### src/rtl/fetch_stage_pkg.sv
// Shared constants and FSM encoding for the instruction fetch stage.
package fetch_stage_pkg;

   localparam logic [31:0] PC_RESET     = 32'h0040_0000;
   localparam logic [31:0] PC_INCREMENT = 32'h0000_0004;
   localparam logic [31:0] NOP_INSTR    = 32'h0000_0000;

   typedef enum logic {
      BOOT = 1'b0,
      RUN  = 1'b1
   } state_t;

endpackage

### src/rtl/fetch_stage_if.sv
// Fetch stage control, instruction ROM and IF/ID pipeline register signals.
interface fetch_stage_if;

   logic        stall_in;
   logic        flush_in;
   logic        branch_taken_in;
   logic [31:0] branch_target_in;
   logic        jump_in;
   logic [31:0] jump_target_in;
   logic [31:0] imem_addr_out;
   logic [31:0] imem_data_in;
   logic [31:0] pc_out;
   logic [31:0] pc_plus4_out;
   logic [31:0] instr_out;
   logic        valid_out;
   logic [31:0] fetch_count_out;

   modport slave (
      input  stall_in, flush_in, branch_taken_in, branch_target_in,
             jump_in, jump_target_in, imem_data_in,
      output imem_addr_out, pc_out, pc_plus4_out, instr_out, valid_out,
             fetch_count_out
   );

   modport master (
      output stall_in, flush_in, branch_taken_in, branch_target_in,
             jump_in, jump_target_in, imem_data_in,
      input  imem_addr_out, pc_out, pc_plus4_out, instr_out, valid_out,
             fetch_count_out
   );

endinterface

### src/rtl/fetch_stage_next_pc_select.sv
// Combinational next-PC priority mux: jump > branch > stall > sequential.
module next_pc_select #(
   parameter logic [31:0] PC_INCREMENT = 32'h0000_0004
) (
   input  logic [31:0] pc,
   input  logic        jump,
   input  logic [31:0] jump_target,
   input  logic        branch,
   input  logic [31:0] branch_target,
   input  logic        stall,
   output logic [31:0] next_pc,
   output logic        redirect
);

   // Targets are word aligned regardless of what the producer computed.
   always_comb begin
      next_pc = pc + PC_INCREMENT;
      if (jump)        next_pc = {jump_target[31:2], 2'b00};
      else if (branch) next_pc = {branch_target[31:2], 2'b00};
      else if (stall)  next_pc = pc;
   end

   assign redirect = jump | branch;

endmodule

### src/rtl/fetch_stage.sv
// Instruction fetch stage: PC register, BOOT/RUN sequencing and IF/ID register.
module fetch_stage
   import fetch_stage_pkg::*;
#(
   parameter logic [31:0] PC_RESET     = fetch_stage_pkg::PC_RESET,
   parameter logic [31:0] PC_INCREMENT = fetch_stage_pkg::PC_INCREMENT
) (
   input  logic         clock,
   input  logic         reset,
   fetch_stage_if.slave bus
);

   state_t      state, state_nxt;
   logic [31:0] pc, next_pc;
   logic        redirect;
   logic        upd_pc, bubble, load;

   logic [31:0] pc_q, pc_plus4_q, instr_q, count_q;
   logic        valid_q;

   next_pc_select #(.PC_INCREMENT(PC_INCREMENT)) u_sel (
      .pc           (pc),
      .jump         (bus.jump_in),
      .jump_target  (bus.jump_target_in),
      .branch       (bus.branch_taken_in),
      .branch_target(bus.branch_target_in),
      .stall        (bus.stall_in),
      .next_pc      (next_pc),
      .redirect     (redirect)
   );

   always_ff @(posedge clock or negedge reset) begin
      if (!reset) state <= BOOT;
      else        state <= state_nxt;
   end

   // BOOT only primes the ROM with PC; ROM data is meaningful from RUN on.
   always_comb begin
      state_nxt          = state;
      upd_pc             = 1'b0;
      bubble             = 1'b1;
      load               = 1'b0;
      bus.imem_addr_out  = pc;
      case (state)
         BOOT: state_nxt = RUN;
         RUN: begin
            upd_pc            = 1'b1;
            bus.imem_addr_out = next_pc;
            bubble            = redirect | bus.flush_in;
            load              = !bubble && !bus.stall_in;
         end
         default: state_nxt = BOOT;
      endcase
   end

   always_ff @(posedge clock or negedge reset) begin
      if (!reset) begin
         pc         <= PC_RESET;
         pc_q       <= PC_RESET;
         pc_plus4_q <= PC_RESET + PC_INCREMENT;
         instr_q    <= NOP_INSTR;
         valid_q    <= 1'b0;
         count_q    <= '0;
      end else begin
         if (upd_pc) pc <= next_pc;
         if (bubble) begin
            valid_q <= 1'b0;
            instr_q <= NOP_INSTR;
         end else if (load) begin
            pc_q       <= pc;
            pc_plus4_q <= pc + PC_INCREMENT;
            instr_q    <= bus.imem_data_in;
            valid_q    <= 1'b1;
            count_q    <= count_q + 32'd1;
         end
      end
   end

   assign bus.pc_out          = pc_q;
   assign bus.pc_plus4_out    = pc_plus4_q;
   assign bus.instr_out       = instr_q;
   assign bus.valid_out       = valid_q;
   assign bus.fetch_count_out = count_q;

endmodule

### src/flat_wrapper.sv
// flat-port wrapper written by rule: the top's interface ports become plain ports
module fetch_stage_flat import fetch_stage_pkg::*;
#(
   parameter logic [31:0] PC_RESET     = fetch_stage_pkg::PC_RESET,
   parameter logic [31:0] PC_INCREMENT = fetch_stage_pkg::PC_INCREMENT
)
  (clock, reset, bus_stall_in, bus_flush_in, bus_branch_taken_in, bus_branch_target_in, bus_jump_in, bus_jump_target_in, bus_imem_data_in, bus_imem_addr_out, bus_pc_out, bus_pc_plus4_out, bus_instr_out, bus_valid_out, bus_fetch_count_out);
  fetch_stage_if bus_i ();
  input  logic clock;
  input  logic reset;
  input wire logic [$bits(bus_i.stall_in)-1:0] bus_stall_in;
  input wire logic [$bits(bus_i.flush_in)-1:0] bus_flush_in;
  input wire logic [$bits(bus_i.branch_taken_in)-1:0] bus_branch_taken_in;
  input wire logic [$bits(bus_i.branch_target_in)-1:0] bus_branch_target_in;
  input wire logic [$bits(bus_i.jump_in)-1:0] bus_jump_in;
  input wire logic [$bits(bus_i.jump_target_in)-1:0] bus_jump_target_in;
  input wire logic [$bits(bus_i.imem_data_in)-1:0] bus_imem_data_in;
  output wire logic [$bits(bus_i.imem_addr_out)-1:0] bus_imem_addr_out;
  output wire logic [$bits(bus_i.pc_out)-1:0] bus_pc_out;
  output wire logic [$bits(bus_i.pc_plus4_out)-1:0] bus_pc_plus4_out;
  output wire logic [$bits(bus_i.instr_out)-1:0] bus_instr_out;
  output wire logic [$bits(bus_i.valid_out)-1:0] bus_valid_out;
  output wire logic [$bits(bus_i.fetch_count_out)-1:0] bus_fetch_count_out;
  assign bus_i.stall_in = bus_stall_in;
  assign bus_i.flush_in = bus_flush_in;
  assign bus_i.branch_taken_in = bus_branch_taken_in;
  assign bus_i.branch_target_in = bus_branch_target_in;
  assign bus_i.jump_in = bus_jump_in;
  assign bus_i.jump_target_in = bus_jump_target_in;
  assign bus_i.imem_data_in = bus_imem_data_in;
  assign bus_imem_addr_out = bus_i.imem_addr_out;
  assign bus_pc_out = bus_i.pc_out;
  assign bus_pc_plus4_out = bus_i.pc_plus4_out;
  assign bus_instr_out = bus_i.instr_out;
  assign bus_valid_out = bus_i.valid_out;
  assign bus_fetch_count_out = bus_i.fetch_count_out;
  fetch_stage #(.PC_RESET(PC_RESET), .PC_INCREMENT(PC_INCREMENT)) u_core (.clock(clock), .reset(reset), .bus(bus_i));
endmodule
### config.mk
export PLATFORM = ihp-sg13g2
export DESIGN_NAME = fetch_stage_flat
export DESIGN_NICKNAME = d
export VERILOG_FILES = /design/src/rtl/fetch_stage_pkg.sv /design/src/rtl/fetch_stage_if.sv /design/src/rtl/fetch_stage_next_pc_select.sv /design/src/rtl/fetch_stage.sv /design/src/flat_wrapper.sv
export SDC_FILE = /design/constraint.sdc
export NUM_CORES = 1
export LEC_CHECK = 0
export BUFFER_PORTS_ARGS = -buffer_cell sg13g2_buf_2
export CAP_MARGIN = 15
export CORE_ASPECT_RATIO = 0.75
export CORE_UTILIZATION = 44
export CTS_CLUSTER_SIZE = 4
export DETAILED_ROUTE_END_ITERATION = 12
export PLACE_DENSITY = 0.77
export SLEW_MARGIN = 15
export SYNTH_ARGS = -nofsm -noshare
export SYNTH_HDL_FRONTEND = slang
export SYNTH_SLANG_ARGS = --single-unit
### constraint.sdc
create_clock -name clock -period 1.6 [get_ports clock]
set_input_delay 0.24 -clock clock [delete_from_list [all_inputs] [get_ports clock]]
set_output_delay 0.24 -clock clock [all_outputs]
set_load 0.05 [all_outputs]
==> results of run 1 <==
power by group through the flow:
stage               clock, uW  combinational, uW  sequential, uW
floorplan                   0                825            6950
global placement            0               2270            6310
detailed placement          0               2290            6320
CTS                      4340               2460            6290
global route             4540               2700            6340
finish                   4300               2550            6290
worst reg2reg max path: cells and delay by family, from the launching register on:
family          cells  stage delay [ps]
xor+xnor            1              100
flops               1              180
buf+inv            13              980
compound gates      1               80
simple gates        3              500
cell families (layout without fill, tap and decap cells):
logic type                after synthesis  after routing  synth area share
muxes                                  34             34            0.0418
AOI/OAI and AO/OA                     154            154             0.100
buffers and inverters                 109            599            0.0578
xor gates and xnor gates               69             69            0.0678
DFF                                   160            160             0.531
and+or+nand+nor                       328            328             0.201
other                                   1              1          0.000491
registers in the layout (all words and copies together) (netlist names):
register / count
u_core.bus.pc_out: 30
u_core.bus.valid_out: 1
u_core.bus.pc_plus4_out: 32
u_core.state: 1
u_core.bus.fetch_count_out: 32
u_core.bus.instr_out: 32
u_core.pc: 32
per-layer routing:
layer   up-vias  GRT usage  wire [um]  part of all wire
Metal5        -          0         16           0.00040
Metal3      294      0.172      17500              0.44
Metal2     3593      0.262      20600              0.52
Metal4        2    0.00462       1650             0.041
Metal1     4022          -          -                 -
cell type report:
class                           instances  area, um2
Fill cell                            1591      12000
Sequential cell                       160       7850
Multi-Input combinational cell        585       6210
Timing Repair Buffer                  523       5050
Clock buffer                           49       1500
Inverter                               27        151
Tie cell                                1       7.26
synth_stat cells (all sizes together), types with 4 or more instances:
cell	count	area [um2]
dfrbpq	160	7840
o21ai	35	318
or4	5	72.6
a221oi	4	58.1
nor3	18	171
xor2	30	435
and4	9	131
a21oi	83	753
nand2	38	276
a22oi	30	325
mux2	34	617
and2	51	463
nand3b	7	88.9
buf	82	706
nand4	20	218
nor2	99	719
inv	27	147
or3	4	50.8
nand2b	19	172
xnor2	39	566
nor2b	7	63.5
nor4	12	185
nand3	36	327
what timing repair did:
| item | in CTS | in global routing |
|---|---|---|
| resized for setup | 69 | 61 |
| setup buffers | 67 | 54 |
| pin swaps | 28 | 37 |
| setup endpoints to repair | 29 | 38 |
cell usage in the layout, fill, tap and decap left out, types with 3 or more instances in the layout:
cell / n
buf_8: 66
o21ai_1: 35
mux2_1: 34
nor4_2: 9
nand2_2: 5
dfrbpq_1: 156
dfrbpq_2: 4
a21oi_2: 5
or3_1: 4
buf_16: 18
nor2_1: 96
nand3_1: 36
xnor2_1: 39
nand3b_1: 7
a221oi_1: 4
inv_1: 25
nor4_1: 3
a21oi_1: 78
buf_1: 196
nand4_1: 20
nor2b_1: 5
nor3_1: 13
buf_2: 272
nand2b_1: 19
and4_1: 9
and2_1: 49
nor3_2: 5
or4_1: 5
nand2_1: 33
nor2_2: 3
buf_4: 20
a22oi_1: 30
xor2_1: 30
through the flow:
stage / instance area [um2] / hold WS [ps] / setup slack, ps / cells
after detailed placement: 17800 / 273 / -63.0 / 1206
after CTS: 20300 / 31.1 / -388 / 1322
after global placement: 17800 / 266 / -40.7 / 1205
after global routing: 20800 / 41.4 / -567 / 1345
final: 20800 / 58.4 / -482 / 1345
after floorplan: 14800 / 264 / -233 / 855
final timing paths:
| check | end |
|---|---|
| setup / recovery | bus_imem_addr_out[21] |
| hold / removal | u_core.bus.instr_out[1] |
| setup reg to reg | u_core.bus.pc_plus4_out[11] |
| hold reg to reg | u_core.bus.fetch_count_out[31] |
| max in group asynchronous | u_core.bus.pc_out[11] |
| min in group asynchronous | u_core.bus.fetch_count_out[6] |
==> reports/results.tsv, run 1 <==
metric	value	unit
post-synth net total	957	
ANT cells	0	
failing checks	max-fanout violations, negative setup slack	
grt ovf	0	
P_int	9960	uW
Clock Tree Root	buf_8	
worst hold path type	in -> reg	
CP Max Fanout	7	
kind of critical path	reg -> out	
crit path buf inv count	6	
Max Slew Vio Count	0	
setup slack, reg-to-reg	-350	ps
hpwl dp	29700	um
setup total negative slack	-9270	ps
share of layout cells above drive strength 1	0.307	
max frequency	480	MHz
Slew Limit Headroom	0.893	
Reg-to-Reg Start	u_core.pc[2]	
tapcell count	0	
CP Cell Sequence	nand4_1 -> buf_2 -> buf_1 -> or4_1 -> buf_2 -> buf_1 -> buf_4 -> nor3_2 -> mux2_1 -> nand3_1 -> buf_8	
Hold Vio Cnt, Final	0	
Sink Count	160	
mapped cell area	14800	um2
DRC Markers	0	
first-pass GRT wire length	58300	um
die width	247	um
status	complete, but fails checks	
Clock transition at path regs	30	ps
Row Count	41	
crit path launch	u_core.pc[11]	
unrepaired setup endpoints after global routing	true	
TritonCTS clock tree	built	
crit share post-route	1.30	
routability cong.	0.585	
Layout Utilization	0.634	
DR pass1 iterations	4	
Slowest-stage cell, CP	or4_1	
Sw Pwr	3190	uW
Critical Path Stages	11	
WL per Instance	29.6	um
Die Span Y	194	um
post-route ant nets	0	
Ports	263	
sequential element share of the synthesized area	0.531	
PD cells	633	nW/um2
required time worst endpoint	1360	ps
initial antenna violation count	0	
nature of the critical path startpoint	flop	
max-fanout violation count	1	
Via density	5.88	
initial DRC count	475	
hold path depth	3	
Hold Crit Start	bus_imem_data_in[1]	
Setup Skew	10.4	ps
Yosys warning total	1	
max_cap viols	0	
CTS max path bufs	3	
#FFs+latches synth	160	
sequential share of power	0.478	
final setup violation count	29	
fin nets	1449	
logic gate share of total power	0.194	
crit end category	output pin	
WP data arrival	1840	ps
vias in the first global route	7961	
Initial Util	0.451	
Top delay family on crit path	buffers and inverters	
Final min period	2080	ps
total number of vias	7911	
peak supply drop	10.9	mV
Power Total	13100	uW
Most used DFF post-synth	dfrbpq_1	
clock power share	0.327	
Port Buffers	258	
worst setup margin	-482	ps
Worst R2R Path Depth	18	
Worst Tran Pin Value	269	ps
Netlist cell types	32	
Mean Syn Cell Area	17.3	um2
H-tree Lvls	5	
cts bufs inserted	49	
Switching Fraction	0.243	
area grow syn2layout	40.6	%
largest net degree at the start of global routing	17	
Syn Inst Count	855	
total wire length	39800	um
Die ar.	47700	um2
gr usage total	0.107	
Leak	0.923	uW
CTS Hold Buffers Added	0	
Worst-Skew Late Latency	370	ps
slowest stage delay, CP	220	ps
Core Area	32700	um2
Note: power is estimated with default switching activity, not from simulation.
==> run 2: changes to the inputs <==
--- a/config.mk
+++ b/config.mk
@@ -12,6 +12,7 @@
 export CTS_CLUSTER_SIZE = 4
 export DETAILED_ROUTE_END_ITERATION = 12
 export PLACE_DENSITY = 0.77
+export RECOVER_POWER = 50
 export SLEW_MARGIN = 15
 export SYNTH_ARGS = -nofsm -noshare
 export SYNTH_HDL_FRONTEND = slang
==> run 2 against run 1 <==
The flow still finishes with violations (max-fanout violations, negative setup slack). Critical path depth unchanged. Wire length about the same. Power down 0.37%. Largest power group unchanged. Via count about the same. Non-clock buffer count unchanged. Worst setup slack worse by 2.8 ps. Register-to-register slack better by 20 ps. First-iteration DRC count up 1.5%. Clock skew about the same. Combinational power down 2%.
==> reports/results.tsv, run 2 (synthesized netlist as in run 1, its figures left out) <==
metric	value	unit	change
reg2reg end	u_core.bus.pc_plus4_out[11]		
fin nets	1449		unchanged
placed insts	1206		unchanged
share of layout cells above drive strength 1	0.260		-0.0468
setup slack, reg-to-reg	-330	ps	+20 ps
Slowest-stage cell, CP	or4_1		
worst hold path type	in -> reg		
crit end category	output pin		
Reg-to-Reg Start	u_core.pc[4]		
grt ovf	0		unchanged
initial antenna violation count	0		unchanged
Initial Util	0.451		unchanged
Sw Pwr	3200	uW	about the same
required time worst endpoint	1360	ps	about the same
Slew Limit Headroom	0.891		-0.00190
gr usage total	0.107		unchanged
final instance area	20600	um2	-0.68%
max frequency	480	MHz	-0.13%
CP Max Fanout	7		unchanged
initial DRC count	482		+1.5%
sequential share of power	0.480		+0.002
area grow syn2layout	39.7	%	
Hold Crit Start	bus_imem_data_in[1]		
logic gate share of total power	0.191		-0.003
WL per Instance	29.6	um	about the same
H-tree Lvls	5		unchanged
clock power share	0.329		+0.002
total wire length	39800	um	about the same
Die ar.	47700	um2	unchanged
nature of the critical path startpoint	flop		
DP Area	17800	um2	unchanged
CTS max path bufs	3		unchanged
DRC Markers	0		unchanged
first-pass GRT wire length	58300	um	unchanged
largest net degree at the start of global routing	17		unchanged
P_int	9900	uW	-0.52%
crit share post-route	1.30		+0.00173
hpwl dp	29700	um	unchanged
Clock Tree Root	buf_8		
status	complete, but fails checks		
total number of vias	7913		+0.025%
peak supply drop	10.9	mV	about the same
Leak	0.922	uW	about the same
most common cell after layout, fill and taps aside	buf_1		
Sink Count	160		unchanged
Hold Vio Cnt, Final	0		unchanged
max-fanout violation count	1		unchanged
hold path depth	3		unchanged
TritonCTS clock tree	built		
unrepaired setup endpoints after global routing	true		
DR pass1 iterations	5		+1
Clock transition at path regs	30	ps	about the same
Switching Fraction	0.244		+0.00113
failing checks	max-fanout violations, negative setup slack		
Die Span Y	194	um	unchanged
cts bufs inserted	49		unchanged
ANT cells	0		unchanged
Layout Cells excl Fill	1345		unchanged
worst setup margin	-485	ps	-2.77 ps
Row Count	41		unchanged
vias in the first global route	7961		unchanged
Worst-Skew Late Latency	370	ps	about the same
Ports	263		unchanged
routability cong.	0.585		unchanged
kind of critical path	reg -> out		
slowest stage delay, CP	220	ps	about the same
Worst Hold Path EP	u_core.bus.instr_out[1]		
Setup Skew	10.6	ps	+0.209 ps
Layout Utilization	0.630		-0.00432
Final min period	2080	ps	+2.77 ps
max_cap viols	0		unchanged
most frequent cells in the layout	buf_1, buf_2, dfrbpq_1		
WHS	59.2	ps	+0.833 ps
final setup violation count	31		+6.9%
PD cells	635	nW/um2	+0.31%
Max Slew Vio Count	0		unchanged
tapcell count	0		unchanged
Worst R2R Path Depth	18		unchanged
Core Area	32700	um2	unchanged
CP Cell Sequence	nand4_1 -> buf_2 -> buf_1 -> or4_1 -> buf_2 -> buf_1 -> buf_4 -> nor3_2 -> mux2_1 -> nand3_1 -> buf_8		
post-route ant nets	0		unchanged
WP data arrival	1840	ps	about the same
Worst Tran Pin Value	274	ps	+4.77 ps
die width	247	um	unchanged
CTS Hold Buffers Added	0		unchanged
Port Buffers	258		unchanged
Via density	5.88		about the same
==> run 2: changes by cell type in the layout (fill, tap and decap cells not counted) <==
cell      change
buf_4         -2
nor2b_1       +1
dfrbpq_2      -1
buf_2        -58
buf_8         -1
nor2b_2       -1
dfrbpq_1      +1
buf_1        +61
==> run 2: cell type report <==
cell class              count  area [um2]
clock buffers              49        1500
fillers                  1625       12100
inverters                  27         151
multi-input cells         585        6210
flip-flops and latches    160        7840
tie cells                   1        7.26
repair buffers            523        4910
==> run 2: per-layer routing <==
layer   routed length (um)  GRT usage  vias to the layer above
Metal1                   -          -                     4025
Metal2               20500      0.262                     3618
Metal3               17700      0.172                      270
Metal4                1600    0.00462                        0
Metal5                   0          0                        -
==> run 2: power by group through the flow <==
stage          registers (uW)  logic (uW)  clock network [uW]
3_5_place_dp             6320        2290                   0
2_1_floorplan            6950         825                   0
6_report                 6290        2500                4310
4_1_cts                  6290        2460                4340
3_3_place_gp             6310        2270                   0
5_1_grt                  6340        2650                4540
==> run 2: what timing repair did <==
action	CTS	global route
gates resized for setup	69	61
hold endpoints to repair	0	0
setup endpoints to repair	29	38
setup buffers	67	54
pin swaps	28	37
==> run 2: worst max path at each step <==
stage,from,depth (start not counted),endpoint,slack (ps)
6_report,u_core.pc[11],11,bus_imem_addr_out[21],-480
5_1_grt,u_core.pc[11],11,bus_imem_addr_out[15],-570
4_1_cts,u_core.pc[2],7,bus_imem_addr_out[23],-390
3_5_place_dp,u_core.pc[4],7,bus_imem_addr_out[29],-60
3_3_place_gp,u_core.pc[4],8,bus_imem_addr_out[27],-40
2_1_floorplan,u_core.pc[3],8,u_core.pc[29],-230
==> run 2: per-stage QoR <==
stage                     TNS, ps  power, uW  setup WS [ps]
after CTS                   -8530      13100           -388
after global routing       -13180      13500           -567
after detailed placement     -340       8610          -63.0
after global placement       -124       8580          -40.7
after floorplan             -2480       7770           -233
final                       -9420      13100           -485
==> run 2: critical path: cells and delay by family, from the launching register on <==
kind	cells	cell delay, ps
mux	1	140
flops	1	190
buf+inv	6	600
simple gates	4	550
==> run 3: changes to the inputs <==
--- a/config.mk
+++ b/config.mk
@@ -5,13 +5,14 @@
 export SDC_FILE = /design/constraint.sdc
 export NUM_CORES = 1
 export LEC_CHECK = 0
+export ABC_AREA = 1
 export BUFFER_PORTS_ARGS = -buffer_cell sg13g2_buf_2
 export CAP_MARGIN = 15
 export CORE_ASPECT_RATIO = 0.75
 export CORE_UTILIZATION = 44
 export CTS_CLUSTER_SIZE = 4
 export DETAILED_ROUTE_END_ITERATION = 12
-export PLACE_DENSITY = 0.77
+export PLACE_DENSITY = 0.78
 export RECOVER_POWER = 50
 export SLEW_MARGIN = 15
 export SYNTH_ARGS = -nofsm -noshare
==> run 3 against run 2 <==
The run still ends with max-fanout violations, negative setup slack unresolved. Final area fell by 0.70%. Register-to-register slack got worse by 930 ps. Largest cell class unchanged. Clock skew rose by 0.65 ps. Highest routed layer is now Metal5.
==> reports/results.tsv, run 3 <==
metric	value	unit	change
Metal3 wire length	15900	um	-9.7%
Worst Tran Pin Value	256	ps	-17.9 ps
Metal2 WL	21200	um	+3.4%
mapped cell area	13700	um2	-7.2%
CP Max Fanout	3		-4
kind of critical path	reg -> out		
register area	7840	um2	unchanged
gr usage total	0.113		+0.00578
DP Area	17400	um2	-2.5%
area of the multi-input gates	5160	um2	-17%
Place WS	-834	ps	-771 ps
WL per Instance	27.3	um	-7.8%
Die ar.	44900	um2	-6.0%
Filler Cell Count	1509		-7.1%
Reg-to-Reg Start	u_core.pc[3]		
top post-synthesis cells by area	dfrbpq_1, a21oi_1, o21ai_1, nand2_1, inv_1		
Highest Signal Layer	Metal5		
CTS max path bufs	3		unchanged
#FFs+latches synth	160		unchanged
Hold Vio Cnt, Final	0		unchanged
Power Total	13100	uW	about the same
Max Slew Vio Count	0		unchanged
reg2reg end	u_core.pc[28]		
Slew Limit Headroom	0.898		+0.00715
leading area contributor after synthesis	dfrbpq_1		
Worst R2R Path Depth	30		+12
CTS Hold Buffers Added	0		unchanged
DRC Markers	0		unchanged
unrepaired setup endpoints after global routing	true		
initial DRC count	460		-4.6%
Final min period	2870	ps	+785 ps
Most used DFF post-synth	dfrbpq_1		
Clock Tree Root	buf_8		
failing checks	max-fanout violations, negative setup slack		
vias in the first global route	8153		+2.4%
most common cell in the synthesized netlist	dfrbpq_1		
largest net degree at the start of global routing	17		unchanged
crit end category	output pin		
Leak	0.809	uW	-12%
max_cap viols	0		unchanged
Via density	5.59		-4.9%
Sink Count	160		unchanged
routability cong.	0.530		-9.5%
hpwl dp	28500	um	-4.3%
final instance area	20500	um2	-0.70%
Mean Syn Cell Area	16.9	um2	-2.4%
Metal4 WL post-DR	1470	um	-8.4%
Clock transition at path regs	30	ps	about the same
ANT cells	0		unchanged
Row Count	40		-2.4%
setup slack, reg-to-reg	-1260	ps	-930 ps
first-pass GRT wire length	58500	um	+0.26%
Initial Util	0.446		-0.00559
TritonCTS clock tree	built		
Yosys warning total	1		unchanged
Port Buffers	258		unchanged
cts bufs inserted	49		unchanged
initial antenna violation count	0		unchanged
Die Span Y	188	um	-3.0%
Setup Skew	11.3	ps	+0.646 ps
hold path depth	3		unchanged
final setup violation count	72		+130%
worst setup margin	-1270	ps	-785 ps
crit share post-route	1.79		+0.491
peak supply drop	17.9	mV	+64%
DR pass1 iterations	4		-1
Core Area	30800	um2	-6.0%
die width	239	um	-3.1%
post-synth net total	915		-4.4%
total number of vias	7926		+0.16%
Worst Hold Path EP	u_core.bus.instr_out[25]		
Hold Crit Start	bus_imem_data_in[25]		
H-tree Lvls	5		unchanged
max frequency	348	MHz	-27%
max-fanout violation count	1		unchanged
status	complete, but fails checks		
Netlist cell types	32		unchanged
WP data arrival	2630	ps	+790 ps
top-area cell type share of the netlist area	0.572		+0.0408
required time worst endpoint	1360	ps	about the same
area grow syn2layout	49.4	%	
grt ovf	0		unchanged
post-route ant nets	0		unchanged
worst hold path type	in -> reg		
most frequent cells in the layout	buf_1, buf_2, dfrbpq_1		
top cells by count, synth	dfrbpq_1, a21oi_1, o21ai_1, inv_1, nand2_1		
Ports	263		unchanged
total wire length	38600	um	-2.9%
sequential element share of the synthesized area	0.572		+0.0408
fin nets	1519		+4.8%
PD cells	639	nW/um2	+0.64%
tapcell count	0		unchanged
Worst-Skew Late Latency	370	ps	about the same
nature of the critical path startpoint	flop		
Syn Inst Count	813		-4.9%
share of layout cells above drive strength 1	0.297		+0.0369
most common cell after layout, fill and taps aside	buf_1		
-- run 3: cell types whose count changed after synthesis, sizes merged, moves of 11 or more --
cell / before / now
o21ai: 35 / 121
nand3: 36 / 17
a21oi: 83 / 127
xor2: 30 / 11
mux2: 34 / 21
nor3: 18 / 7
inv: 27 / 97
nand2: 38 / 86
nor2: 99 / 44
and2: 51 / 0
a22oi: 30 / 3
nand2b: 19 / 8
buf: 82 / 44
-- run 3: how the worst max path moves through the flow --
stage / startpoint / to / cells past startpoint
floorplan: u_core.pc[3] / bus_imem_addr_out[29] / 17
global placement: u_core.pc[3] / bus_imem_addr_out[30] / 19
detailed placement: bus_jump_in / u_core.bus.fetch_count_out[23] / 21
CTS: u_core.pc[3] / bus_imem_addr_out[30] / 19
global route: u_core.pc[3] / bus_imem_addr_out[31] / 22
finish: u_core.pc[3] / bus_imem_addr_out[30] / 22
-- run 3: worst max-delay path: stages, from the launching register on --
cell and delay (ps):
dfrbpq_2 180, nand2_2 60, nor3_2 80, nand4_1 180, nor3_2 110, nand4_1 140, buf_4 110, nor3_2 110
nand4_1 140, buf_2 120, nor3_2 100, buf_1 90, nand4_1 140, nor3_2 120, buf_2 110, nand2_2 70
nand2_2 40, nand3_1 80, nand2_1 60, nand2_2 50, nand2_2 40, nand2_2 60, buf_8 100
-- run 3: per-stage QoR --
stage	util	setup TNS, ps	hold WS, ps	cells
finish	0.666	-42230	44.3	1417
global route	0.666	-57420	22.7	1417
CTS	0.659	-36770	21.3	1434
detailed placement	0.564	-33920	281	1238
global placement	0.564	-28180	270	1236
floorplan	-	-33990	261	813
-- run 3: power breakdown --
| group | switching [uW] | internal (uW) | total (uW) |
|---|---|---|---|
| clock network | 1340 | 2980 | 4320 |
| logic | 1670 | 845 | 2520 |
| registers | 193 | 6060 | 6260 |
| total | 3210 | 9880 | 13100 |
-- run 3: kinds of logic (layout without fill, tap and decap cells) --
logic type             count (synthesis)  after routing  synth area share
AO/OA/AOI/OAI                        254            254             0.169
AND/OR/NAND/NOR                      194            194             0.120
flip-flops                           160            160             0.572
buffers and inverters                142            746            0.0671
XOR/XNOR                              41             41            0.0434
multiplexers                          21             21            0.0278
other                                  1              1          0.000529
-- run 3: timing repair --
item,in CTS,in global routing
gates cloned,0,0
setup buffers,170,67
setup endpoints to repair,95,94
pin swaps,25,31
resized for setup,87,81
hold endpoints to repair,0,0
-- run 3: cell type report --
type / count / area share
multi-input cells: 510 / 0.252
tie cells: 1 / 0.000354
flip-flops and latches: 160 / 0.383
inverters: 97 / 0.0269
repair buffers: 598 / 0.264
clock buffers: 51 / 0.0741
-- run 3: routing by layer --
layer / vias to the layer above / global-route usage
Metal4: 2 / 0.00449
Metal2: 3646 / 0.293
Metal5: - / 0
Metal1: 4042 / -
Metal3: 236 / 0.168
